**src/rtl/shift_pkg.sv**
```systemverilog
`default_nettype none
// ============================================================================
//  Module   : shift_pkg
//  Purpose  : Shared constants for the shift units: FSM state encodings,
//             default datapath widths and shift-kind codes.
//  Revision : 1.0 - initial release
// ============================================================================
package shift_pkg;

    localparam int DEF_WIDTH   = 32;
    localparam int DEF_SHAMT_W = 5;

    // Shift kind as carried on in_arith
    localparam logic SH_LOGIC = 1'b0;
    localparam logic SH_ARITH = 1'b1;

    typedef enum logic [1:0] {
        ST_IDLE  = 2'd0,
        ST_SHIFT = 2'd1,
        ST_DONE  = 2'd2
    } state_t;

endpackage : shift_pkg
`default_nettype wire

```
**src/rtl/shr_stage.sv**
```systemverilog
`default_nettype none
// ============================================================================
//  Module   : shr_stage
//  Purpose  : One combinational right-shift stage by a fixed distance DIST.
//             Vacated upper bits take the fill value; en=0 passes data through.
//  Revision : 1.0 - initial release
// ============================================================================
module shr_stage #(
    parameter int WIDTH = 32,
    parameter int DIST  = 1
) (
    input  logic [WIDTH-1:0] data,
    input  logic             fill,
    input  logic             en,
    output logic [WIDTH-1:0] result
);

    // Fill bits are prepended, then the whole vector is shifted down so the
    // low DIST data bits fall off the end.
    logic [WIDTH+DIST-1:0] ext;

    assign ext    = {{DIST{fill}}, data};
    assign result = en ? WIDTH'(ext >> DIST) : data;

endmodule : shr_stage
`default_nettype wire

```
**src/rtl/shr_32_iter.sv**
```systemverilog
`default_nettype none
// ============================================================================
//  Module   : shr_32_iter
//  Purpose  : Multi-cycle logarithmic right shifter (SRL / SRA). One shamt bit
//             is applied per clock (distances 1,2,4,...), so every operation
//             takes exactly SHAMT_W cycles. Valid/ready on both sides.
//  Revision : 1.0 - initial release
// ============================================================================
module shr_32_iter
    import shift_pkg::*;
#(
    parameter int WIDTH   = DEF_WIDTH,
    parameter int SHAMT_W = DEF_SHAMT_W
) (
    input  logic               clk,
    input  logic               rst_n,
    input  logic               in_valid,
    output logic               in_ready,
    input  logic [WIDTH-1:0]   in_data,
    input  logic [SHAMT_W-1:0] in_shamt,
    input  logic               in_arith,
    output logic               out_valid,
    input  logic               out_ready,
    output logic [WIDTH-1:0]   out_data
);

    localparam int STAGE_W = (SHAMT_W > 1) ? $clog2(SHAMT_W) : 1;

    state_t               state;
    state_t               state_nxt;
    logic [WIDTH-1:0]     data_r;
    logic [SHAMT_W-1:0]   shamt_r;
    logic                 fill_r;
    logic [STAGE_W-1:0]   stage_r;
    logic [WIDTH-1:0]     stage_out [SHAMT_W];
    logic [WIDTH-1:0]     stage_res;
    logic                 accept;
    logic                 last_stage;

    // One fixed-distance stage per shamt bit; each is enabled by its own bit
    generate
        for (genvar k = 0; k < SHAMT_W; k++) begin : g_stage
            shr_stage #(
                .WIDTH (WIDTH),
                .DIST  (1 << k)
            ) u_stage (
                .data   (data_r),
                .fill   (fill_r),
                .en     (shamt_r[k]),
                .result (stage_out[k])
            );
        end
    endgenerate

    // Pick the stage that corresponds to the current iteration
    always_comb begin
        stage_res = data_r;
        for (int k = 0; k < SHAMT_W; k++) begin
            if (stage_r == STAGE_W'(k)) begin
                stage_res = stage_out[k];
            end
        end
    end

    assign last_stage = (stage_r == STAGE_W'(SHAMT_W - 1));
    assign accept     = in_valid & in_ready;
    assign out_valid  = (state == ST_DONE);

    // Next-state and input-side ready; ready never looks at in_valid
    always_comb begin
        state_nxt = state;
        in_ready  = 1'b0;
        case (state)
            ST_IDLE: begin
                in_ready = 1'b1;
                if (in_valid) begin
                    state_nxt = ST_SHIFT;
                end
            end
            ST_SHIFT: begin
                if (last_stage) begin
                    state_nxt = ST_DONE;
                end
            end
            ST_DONE: begin
                in_ready = out_ready;
                if (out_ready) begin
                    state_nxt = in_valid ? ST_SHIFT : ST_IDLE;
                end
            end
            default: begin
                state_nxt = ST_IDLE;
            end
        endcase
    end

    // State register
    always_ff @(posedge clk or negedge rst_n) begin
        if (!rst_n) begin
            state <= ST_IDLE;
        end else begin
            state <= state_nxt;
        end
    end

    // Operand capture, per-cycle stage application and result load
    always_ff @(posedge clk or negedge rst_n) begin
        if (!rst_n) begin
            data_r   <= '0;
            shamt_r  <= '0;
            fill_r   <= 1'b0;
            stage_r  <= '0;
            out_data <= '0;
        end else if (accept) begin
            data_r  <= in_data;
            shamt_r <= in_shamt;
            // Fill is frozen here; later stages never look at the sign again
            fill_r  <= (in_arith == SH_ARITH) & in_data[WIDTH-1];
            stage_r <= '0;
        end else if (state == ST_SHIFT) begin
            data_r  <= stage_res;
            stage_r <= stage_r + 1'b1;
            if (last_stage) begin
                out_data <= stage_res;
            end
        end
    end

endmodule : shr_32_iter
`default_nettype wire

```
**config.mk**
```make
export PLATFORM = asap7
export DESIGN_NAME = shr_32_iter
export DESIGN_NICKNAME = d
export VERILOG_FILES = /design/src/rtl/shift_pkg.sv /design/src/rtl/shr_stage.sv /design/src/rtl/shr_32_iter.sv
export SDC_FILE = /design/constraint.sdc
export NUM_CORES = 1
export LEC_CHECK = 0
export BUFFER_PORTS_ARGS = -buffer_cell BUFx4_ASAP7_75t_R
export CORE_MARGIN = 1.2
export CORE_UTILIZATION = 55
export CORNER = WC
export CTS_BUF_LIST = BUFx8_ASAP7_75t_R BUFx16f_ASAP7_75t_R
export CTS_CLUSTER_DIAMETER = 25
export CTS_CLUSTER_SIZE = 28
export DETAILED_ROUTE_END_ITERATION = 8
export GPL_TIMING_DRIVEN = 0
export MAX_ROUTING_LAYER = M5
export PLACE_DENSITY = 0.77
export SYNTH_ARGS = -nofsm -noshare
export SYNTH_HDL_FRONTEND = slang
export SYNTH_SLANG_ARGS = --single-unit
export TNS_END_PERCENT = 50
```
**constraint.sdc**
```tcl
# times in ps, capacitances in fF
create_clock -name clk -period 530 [get_ports clk]
set_input_delay 26.5 -clock clk [delete_from_list [all_inputs] [get_ports clk]]
set_output_delay 26.5 -clock clk [all_outputs]
set_load 3 [all_outputs]
```
==> results of run 1 <==
[placed cells by master, fill, tap and decap left out, drive strengths merged]
master / count
AO32: 26
BUF: 188
OA211: 15
AO22: 49
OR2: 2
AO221: 37
AOI21: 17
XNOR2: 2
OA21: 93
NOR2: 95
OAI21: 26
AOI22: 6
NAND2: 51
AND3: 9
OR3: 5
TIEHI: 75
INV: 82
DFFASRHQN: 75
AND2: 13
AO21: 149
[cell type report]
type	count	area, sq um
Tie cell	75	3.28
Inverter	75	3.38
Fill cell	1067	61.6
Clock buffer	9	1.57
Sequential cell	75	28.4
Timing Repair Buffer	78	7.87
Clock inverter	7	0.539
Buffer	101	7.92
Multi-Input combinational cell	595	61.1
Tap cell	98	2.86
[cells by family (layout without fill, tap and decap cells)]
kind of cell | count (synthesis) | in the layout | share of synthesized area [%]
compound gates | 418 | 418 | 44.6
buf+inv | 176 | 270 | 11.2
simple gates | 175 | 175 | 15.6
flops | 75 | 75 | 28.2
xor+xnor | 2 | 2 | 0.318
other cells | 1 | 75 | 0.0433
[worst paths after layout]
kind	startpoint	end	slack [ps]
worst max-delay path	state[0]	out_data[10]	41
worst min-delay path	rst_n	out_data[17]	2
worst max register to register	state[0]	out_data[10]	41
worst min register to register	out_data[12]	out_data[12]	112
max in group asynchronous	rst_n	stage_r[1]	451
min in group clk	in_shamt[4]	shamt_r[4]	7
[metrics by stage]
step	instances	util, %	worst slack, ps	cell area (sq um)
final	1113	65.5	41.2	117
after floorplan	921	-	92.7	104
after detailed placement	1094	64.2	48.6	115
after CTS	1113	65.5	43.5	117
after global placement	1094	64.2	47.9	115
after global routing	1113	65.5	20.7	117
[power breakdown]
group / switching, mW / total, mW / internal (mW)
logic: 0.609 / 1.20 / 0.594
clock network: 0.0521 / 0.102 / 0.0496
registers: 0.0549 / 0.283 / 0.228
[registers in the layout, indices dropped and copies added, names as in the netlist]
signal    cells
data_r       32
state         2
fill_r        1
stage_r       3
out_data     32
shamt_r       5
[worst max-delay path, delay by kind of cell (launching register included)]
kind,cells,cell delay (ps)
flops,1,114
simple gates,3,153
buf+inv,3,159
compound gates,1,27
[layer usage]
| layer | share of wire [%] | vias to the layer above |
|---|---|---|
| M7 | 0 | - |
| M6 | 0 | 0 |
| M5 | 3.3 | 0 |
| M4 | 14 | 105 |
| M3 | 48 | 808 |
| M2 | 34 | 4798 |
| M1 | - | 3246 |
==> impl_metrics.tcl, run 1 <==
set metrics [dict create \
    area_delta_synth_final_pct 15.9 \
    diodes 0 \
    detail_route.vias_per_cell 8.05 \
    m2_usage_pct 31.8 \
    wl_m2_um 970 \
    r2r_cells 7 \
    routabilityCongestion 0.698 \
    clock_latency_ps 80 \
    yosysMostFrequentCell "AO21x1" \
    drv_slew 0 \
    dr.pass1.iters 6 \
    worst_pin_slew_ps 283 \
    fin_crit_ps 489 \
    wl_m3_um 1380 \
    die_w_um 15.9 \
    crit_chain "INVx1 > NAND2x1 > NOR2x1 > BUFx2 > BUFx3 > NOR2x1 > AO21x1" \
    ios 76 \
    synth.area.top_cells "DFFASRHQNx1 28%, AO21x1 13%, OA21x2 9.4%" \
    hold_class "input pin to async pin" \
    use_m4_pct 3.25 \
    start_util_pct 56.5 \
    cts_root_buffer "BUFx8" \
    start_kind "flip-flop" \
    outcome "completed" \
    synth_cells 847 \
    layout-drive-gt1-share_pct 32.3 \
    path_class "flip-flop to flip-flop" \
    tritoncts "built" \
    critPathSlowestCell "DFFASRHQNx1" \
    ys_ff_latch 75 \
    cts.sinks 75 \
    clockBufferDepth 2 \
    post-route-drc-count 0 \
    max_cap_violations 0 \
    synth_area_sq_um 101 \
    synth_cell_type_count 30 \
    clock.fmax_mhz 2050 \
    drt_iter0_drc 315 \
    drt_wl_total_um 2850 \
    post_cts.repair.setup_buffers 0 \
    port_buffers 75 \
    dr_wl_m4_um 403 \
    cts_inserted_buffers 9 \
    die_h_um 15.9 \
    clock-skew-final_ps 5.32 \
    globalRouteOverflowTotal 0 \
    grt_usage_pct 17.7 \
    cp.arrival_ps 537 \
    dpl.hpwl_um 2130 \
    yosysTopAreaCell "DFFASRHQNx1" \
    grt_pass1_vias 7788 \
    postRouteAntennaNets 0 \
    ys.flop_type "DFFASRHQNx1" \
    top_usage_layer "M2" \
    p_per_area_mw_per_mm2 13600 \
    clkTransAtPathRegs_ps 26 \
    ys_warn_count 1 \
    total_power_mw 1.59 \
    post-route-period-util_pct 92.2 \
    rows 49 \
    postCtsHoldBufs 3 \
    finalSetupTns_ps 0 \
    use_m3_pct 27.7 \
    dieArea_sq_um 254 \
    vias 8957 \
    synth-async-reset-ratio_pct 100 \
    synthTopCellsByCount "148 x AO21x1, 94 x NOR2x1, 93 x OA21x2" \
    drt-wirelength-per-cell_um 2.56 \
    crit_fanout 10 \
    finalHoldViolCount 0 \
    seq_area_frac_synth_pct 28.2 \
    irDropWorstVdd_uv 3720 \
    hold_slack_ps 2.36 \
    core_sq_um 179 \
    avgSynthCellArea_sq_um 0.119 \
    grt_pass1_wl_um 4290 \
    max_slew_margin_pct 11.5 \
    power_leakage_nw 1160 \
    cts.repair.resized 0 \
    crit_path_max_incr_delay_ps 114 \
    required_ps 579 \
    setup_viol 0 \
    setup.worst_path.end_class "flip-flop" \
    h-tree-depth 3 \
    rsz0062_at_grt "no" \
    yosysTopAreaCellShare_pct 28.2 \
    grt_max_degree 76 \
    crit_top_cell "NOR2x1" \
    final_nets 1052 \
]
(Power assumes the default switching activity.)
==> inputs of run 2 (changes only) <==
--- a/config.mk
+++ b/config.mk
@@ -7,7 +7,7 @@
 export LEC_CHECK = 0
 export BUFFER_PORTS_ARGS = -buffer_cell BUFx4_ASAP7_75t_R
 export CORE_MARGIN = 1.2
-export CORE_UTILIZATION = 55
+export CORE_UTILIZATION = 65
 export CORNER = WC
 export CTS_BUF_LIST = BUFx8_ASAP7_75t_R BUFx16f_ASAP7_75t_R
 export CTS_CLUSTER_DIAMETER = 25
@@ -15,7 +15,7 @@
 export DETAILED_ROUTE_END_ITERATION = 8
 export GPL_TIMING_DRIVEN = 0
 export MAX_ROUTING_LAYER = M5
-export PLACE_DENSITY = 0.77
+export PLACE_DENSITY = 0.88
 export SYNTH_ARGS = -nofsm -noshare
 export SYNTH_HDL_FRONTEND = slang
 export SYNTH_SLANG_ARGS = --single-unit
==> constraint.sdc (replaced) <==
# times in ps, capacitances in fF
create_clock -name clk -period 575 [get_ports clk]
set_input_delay 28.75 -clock clk [delete_from_list [all_inputs] [get_ports clk]]
set_output_delay 28.75 -clock clk [all_outputs]
set_load 3 [all_outputs]
==> impl_metrics.tcl, run 2 (same netlist as run 1, synthesis figures left out) <==
set metrics [dict create \
    vias 9100 \
    crit_fanout 10 \
    pre_cts_ws_ps 92.3 \
    die_w_um 14.9 \
    dieArea_sq_um 221 \
    outcome "completed" \
    power_leakage_nw 1160 \
    rows 45 \
    start_kind "flip-flop" \
    drv_slew 0 \
    worstSetupStartpoint "state[0]" \
    hold_class "input pin to async pin" \
    drt_wl_total_um 2770 \
    post-route-drc-count 0 \
    dpl.hpwl_um 2070 \
    die_h_um 14.9 \
    dr_wl_m4_um 471 \
    final_nets 1052 \
    drt-wirelength-per-cell_um 2.51 \
    layout-drive-gt1-share_pct 32.3 \
    clock_latency_ps 80 \
    clkPwrFrac_pct 6.3 \
    drt_iter0_drc 284 \
    comb_power_share_pct 75.9 \
    start_util_pct 67.2 \
    ios 76 \
    clockBufferDepth 2 \
    final_common_cell "AO21x1" \
    setup_viol 0 \
    power_frac_seq_pct 17.8 \
    clock-skew-final_ps 5.55 \
    clkTransAtPathRegs_ps 26 \
    path_class "flip-flop to flip-flop" \
    irDropWorstVdd_uv 3520 \
    wl_m2_um 843 \
    max_slew_margin_pct 9.27 \
    worst_pin_slew_ps 290 \
    post_cts.repair.setup_buffers 0 \
    h-tree-depth 3 \
    globalRouteOverflowTotal 0 \
    finalSetupTns_ps 0 \
    area_delta_synth_final_pct 15.7 \
    detail_route.vias_per_cell 8.24 \
    post-route-period-util_pct 85.9 \
    dr.pass1.iters 4 \
    reg.largest.list "data_r: 32 flops, out_data: 32 flops, shamt_r: 5 flops" \
    wl_m3_um 1370 \
    setup.worst_path.end_class "flip-flop" \
    p_int_mw 0.804 \
    switching_share_pct 45.1 \
    grt_usage_pct 19.4 \
    routabilityCongestion 0.727 \
    final_cell_mix "148 x AO21x1, 94 x NOR2x1, 93 x OA21x2" \
    reg2reg_from "state[0]" \
    cts_root_buffer "BUFx8" \
    grt_max_degree 76 \
    rsz0062_at_grt "no" \
    port_buffers 75 \
    switchingPower_mw 0.661 \
    cp.arrival_ps 544 \
    fin_crit_ps 494 \
    grt_pass1_wl_um 4230 \
    r2r_cells 7 \
    cts.sinks 75 \
    clock.fmax_mhz 2030 \
    grt_pass1_vias 7835 \
    required_ps 625 \
    setup_slack_ps 81.3 \
    p_per_area_mw_per_mm2 12600 \
    max_cap_violations 0 \
    core_sq_um 150 \
    cts_inserted_buffers 9 \
    postRouteAntennaNets 0 \
    diodes 0 \
    tritoncts "built" \
    finalHoldViolCount 0 \
]
run 2: changes by cell type in the layout (fill, tap and decap cells not counted):
cell,before,now
INVx3,1,2
INVx4,0,2
INVx6,1,2
INVx2,4,3
INVx5,3,0
run 2: power by group through the flow:
stage	clock network (mW)	registers, mW	logic [mW]
3_5_place_dp	0	0.263	1.09
2_1_floorplan	0	0.254	0.910
6_report	0.0930	0.261	1.11
3_3_place_gp	0	0.261	1.08
5_1_grt	0.0968	0.264	1.15
4_1_cts	0.0931	0.260	1.09
run 2: path summary, 6_finish.rpt:
path,endpoint,slack (ps)
worst max-delay path,out_data[9],81
worst min-delay path,out_data[16],2
worst max register to register,out_data[9],81
worst min register to register,out_data[10],112
max in group asynchronous,data_r[5],493
min in group clk,shamt_r[2],9
run 2: worst max-delay path, cell delays in order (launching register included):
cell	delay [ps]
DFFASRHQNx1	115
INVx1	37
NAND2x1	77
NOR2x1	56
BUFx2	66
BUFx3	59
NOR2x1	23
AO21x1	27
run 2: repair_timing:
action | 4_1_cts | 5_1_grt
hold buffers | 3 | 0
setup endpoints to repair | 0 | 0
hold endpoints to repair | 3 | 0
resized for setup | 0 | 0
run 2: cell type report:
type                            count  area [sq um]
Tie cell                           75          3.28
Tap cell                           90          2.62
Sequential cell                    75          28.4
Clock inverter                      7         0.539
Buffer                            101          7.92
Inverter                           75          3.38
Fill cell                         832          33.5
Timing Repair Buffer               78          7.87
Clock buffer                        9          1.57
Multi-Input combinational cell    595          61.1
run 2: metrics by stage:
| step | hold slack (ps) | power [mW] | cells | area, sq um | util, % |
|---|---|---|---|---|---|
| global route | 6.06 | 1.51 | 1105 | 117 | 77.7 |
| floorplan | 0.502 | 1.16 | 921 | 104 | - |
| global placement | 78.2 | 1.34 | 1086 | 114 | 76.2 |
| CTS | 8.22 | 1.44 | 1105 | 117 | 77.7 |
| detailed placement | 77.8 | 1.35 | 1086 | 114 | 76.2 |
| finish | 1.77 | 1.47 | 1105 | 117 | 77.7 |
run 2: routing by layer:
layer | part of all wire, % | vias to the layer above | GRT usage, %
M7 | 0 | - | -
M6 | 0 | 0 | -
M5 | 3.2 | 0 | 3.69
M4 | 17 | 115 | 4.27
M3 | 49 | 1004 | 30.2
M2 | 30 | 4735 | 34.3
M1 | - | 3246 | -
==> inputs of run 3 (changes only) <==
--- a/config.mk
+++ b/config.mk
@@ -5,9 +5,9 @@
 export SDC_FILE = /design/constraint.sdc
 export NUM_CORES = 1
 export LEC_CHECK = 0
-export BUFFER_PORTS_ARGS = -buffer_cell BUFx4_ASAP7_75t_R
+export BUFFER_PORTS_ARGS = -buffer_cell BUFx2_ASAP7_75t_R
 export CORE_MARGIN = 1.2
-export CORE_UTILIZATION = 65
+export CORE_UTILIZATION = 55
 export CORNER = WC
 export CTS_BUF_LIST = BUFx8_ASAP7_75t_R BUFx16f_ASAP7_75t_R
 export CTS_CLUSTER_DIAMETER = 25
@@ -15,7 +15,7 @@
 export DETAILED_ROUTE_END_ITERATION = 8
 export GPL_TIMING_DRIVEN = 0
 export MAX_ROUTING_LAYER = M5
-export PLACE_DENSITY = 0.88
+export PLACE_DENSITY = 0.8
 export SYNTH_ARGS = -nofsm -noshare
 export SYNTH_HDL_FRONTEND = slang
 export SYNTH_SLANG_ARGS = --single-unit
==> constraint.sdc (replaced) <==
# times in ps, capacitances in fF
create_clock -name clk -period 440 [get_ports clk]
set_input_delay 22 -clock clk [delete_from_list [all_inputs] [get_ports clk]]
set_output_delay 22 -clock clk [all_outputs]
set_load 3 [all_outputs]
==> impl_metrics.tcl, run 3 (same netlist as run 1, synthesis figures left out) <==
set metrics [dict create \
    drt_wl_total_um 2850 \
    cts.sinks 75 \
    critPathSlowestCell "DFFASRHQNx1" \
    die_h_um 15.9 \
    port_buffers 75 \
    grt_max_degree 31 \
    setup_viol 0 \
    die_w_um 15.9 \
    cp.arrival_ps 508 \
    final_common_cell "BUFx2" \
    crit_fanout 10 \
    dr.pass1.iters 4 \
    finalHoldViolCount 0 \
    hold_class "input pin to flip-flop" \
    start_util_pct 56.5 \
    clkTransAtPathRegs_ps 25 \
    switching_share_pct 45.1 \
    h-tree-depth 3 \
    required_ps 512 \
    worst_pin_slew_ps 122 \
    postRouteAntennaNets 0 \
    cts_inserted_buffers 9 \
    final_nets 1086 \
    placed_area_sq_um 113 \
    hold_slack_ps 3.10 \
    grt_pass1_wl_um 4220 \
    power_leakage_nw 1190 \
    grt_pass1_vias 7835 \
    tritoncts "built" \
    reg.largest.list "data_r: 32 flops, out_data: 32 flops, shamt_r: 5 flops" \
    start_kind "flip-flop" \
    p_per_area_mw_per_mm2 16300 \
    cts_root_buffer "BUFx8" \
    clock_latency_ps 80 \
    switchingPower_mw 0.873 \
    clkPwrFrac_pct 6.3 \
    layout-drive-gt1-share_pct 34.9 \
    max_slew_margin_pct 62.0 \
    dpl.hpwl_um 2090 \
    min_from "in_data[0]" \
    irDropWorstVdd_uv 4410 \
    rows 49 \
    power_frac_seq_pct 17.5 \
    rsz0062_at_grt "yes" \
    clockBufferDepth 2 \
    reg2reg_from "stage_r[1]" \
    outcome "completed" \
    detail_route.vias_per_cell 8.03 \
    drt_iter0_drc 265 \
    crit_path_max_incr_delay_ps 118 \
    grt_usage_pct 17.4 \
    area_delta_synth_final_pct 18.0 \
    routabilityCongestion 0.716 \
    fin_area_sq_um 119 \
    ios 76 \
    diodes 0 \
    comb_power_share_pct 76.1 \
    worstSetupStartpoint "stage_r[1]" \
    vias 9209 \
    clock-skew-final_ps 5.24 \
    core_sq_um 179 \
    path_class "flip-flop to flip-flop" \
    crit_chain "BUFx3 > OR3x1 > BUFx3 > OA21x2 > AO221x1 > AO22x1" \
    p_int_mw 1.06 \
    max_cap_violations 0 \
    crit_top_cell "BUFx3" \
    crit_family "compound AO/OA/AOI/OAI gates" \
    final_cell_mix "165 x BUFx2, 147 x AO21x1, 93 x OA21x2, 93 x NOR2x1" \
    drv_slew 0 \
    setup.worst_path.end_class "flip-flop" \
    post-route-drc-count 0 \
    drt-wirelength-per-cell_um 2.48 \
    fin_crit_ps 436 \
    globalRouteOverflowTotal 0 \
    post-route-period-util_pct 99.0 \
    dieArea_sq_um 254 \
    clock.fmax_mhz 2300 \
    critical_path_buf_inv_count 2 \
]
[run 3: changes by cell type in the layout (fill, tap and decap cells not counted), moves of 2 or more]
cell,change
BUFx4f,+4
BUFx6f,+9
BUFx4,-75
BUFx2,+79
BUFx16f,+2
INVx2,+2
BUFx3,+15
[run 3: metrics by stage]
step                      power, mW  utilization (%)  instances  setup WS (ps)  TNS [ps]
after floorplan                1.52                -        921           2.73         0
after global placement         1.73             63.0       1094          -36.9     -1161
after detailed placement       1.74             63.3       1096          -40.1     -1257
after CTS                      1.89             65.8       1132          -7.22     -9.18
after global routing           1.99             66.6       1147          -4.73     -14.8
final                          1.94             66.6       1147           4.32         0
[run 3: power groups by stage]
stage / clock network (mW) / logic [mW] / registers, mW
final: 0.123 / 1.47 / 0.339
after global routing: 0.129 / 1.52 / 0.344
after detailed placement: 0 / 1.40 / 0.343
after floorplan: 0 / 1.19 / 0.332
after CTS: 0.124 / 1.43 / 0.338
after global placement: 0 / 1.39 / 0.342
[run 3: worst paths after layout]
path                            cells past startpoint  slack, ps            to
max in group asynchronous                           4        365    stage_r[1]
worst max-delay path                                6          4     data_r[5]
worst min-delay path                                3          3     data_r[0]
worst max register to register                      6          4     data_r[5]
worst min register to register                      2        111  out_data[12]
min in group asynchronous                           4         16     data_r[5]
[run 3: cell type report]
| type | count | area [sq um] |
|---|---|---|
| Multi-Input combinational cell | 595 | 61.3 |
| Timing Repair Buffer | 113 | 8.97 |
| Inverter | 75 | 3.40 |
| Sequential cell | 75 | 28.4 |
| Fill cell | 1016 | 59.6 |
| Clock inverter | 7 | 0.539 |
| Buffer | 100 | 8.66 |
| Tie cell | 75 | 3.28 |
| Tap cell | 98 | 2.86 |
| Clock buffer | 9 | 1.57 |
[run 3: timing repair]
item | CTS | global route
setup buffers | 5 | 14
cloned | 2 | 0
hold buffers | 13 | 2
setup endpoints to repair | 57 | 32
gates resized for setup | 31 | 19
pin swaps | 0 | 9
endpoints found under the hold margin | 22 | 2
[run 3: layer usage]
layer / GRT usage, % / vias up / wire length (um)
M4: 3.36 / 110 / 441
M6: - / 0 / 0
M1: - / 3314 / -
M5: 2.65 / 0 / 71
M2: 31.2 / 4876 / 933
M3: 27.5 / 909 / 1400
M7: - / - / 0
[run 3: worst reg2reg max path, stage delays in order (launching register included)]
cell         delay [ps]
DFFASRHQNx1         118
BUFx3                53
OR3x1                71
BUFx3                54
OA21x2               42
AO221x1              49
AO22x1               41
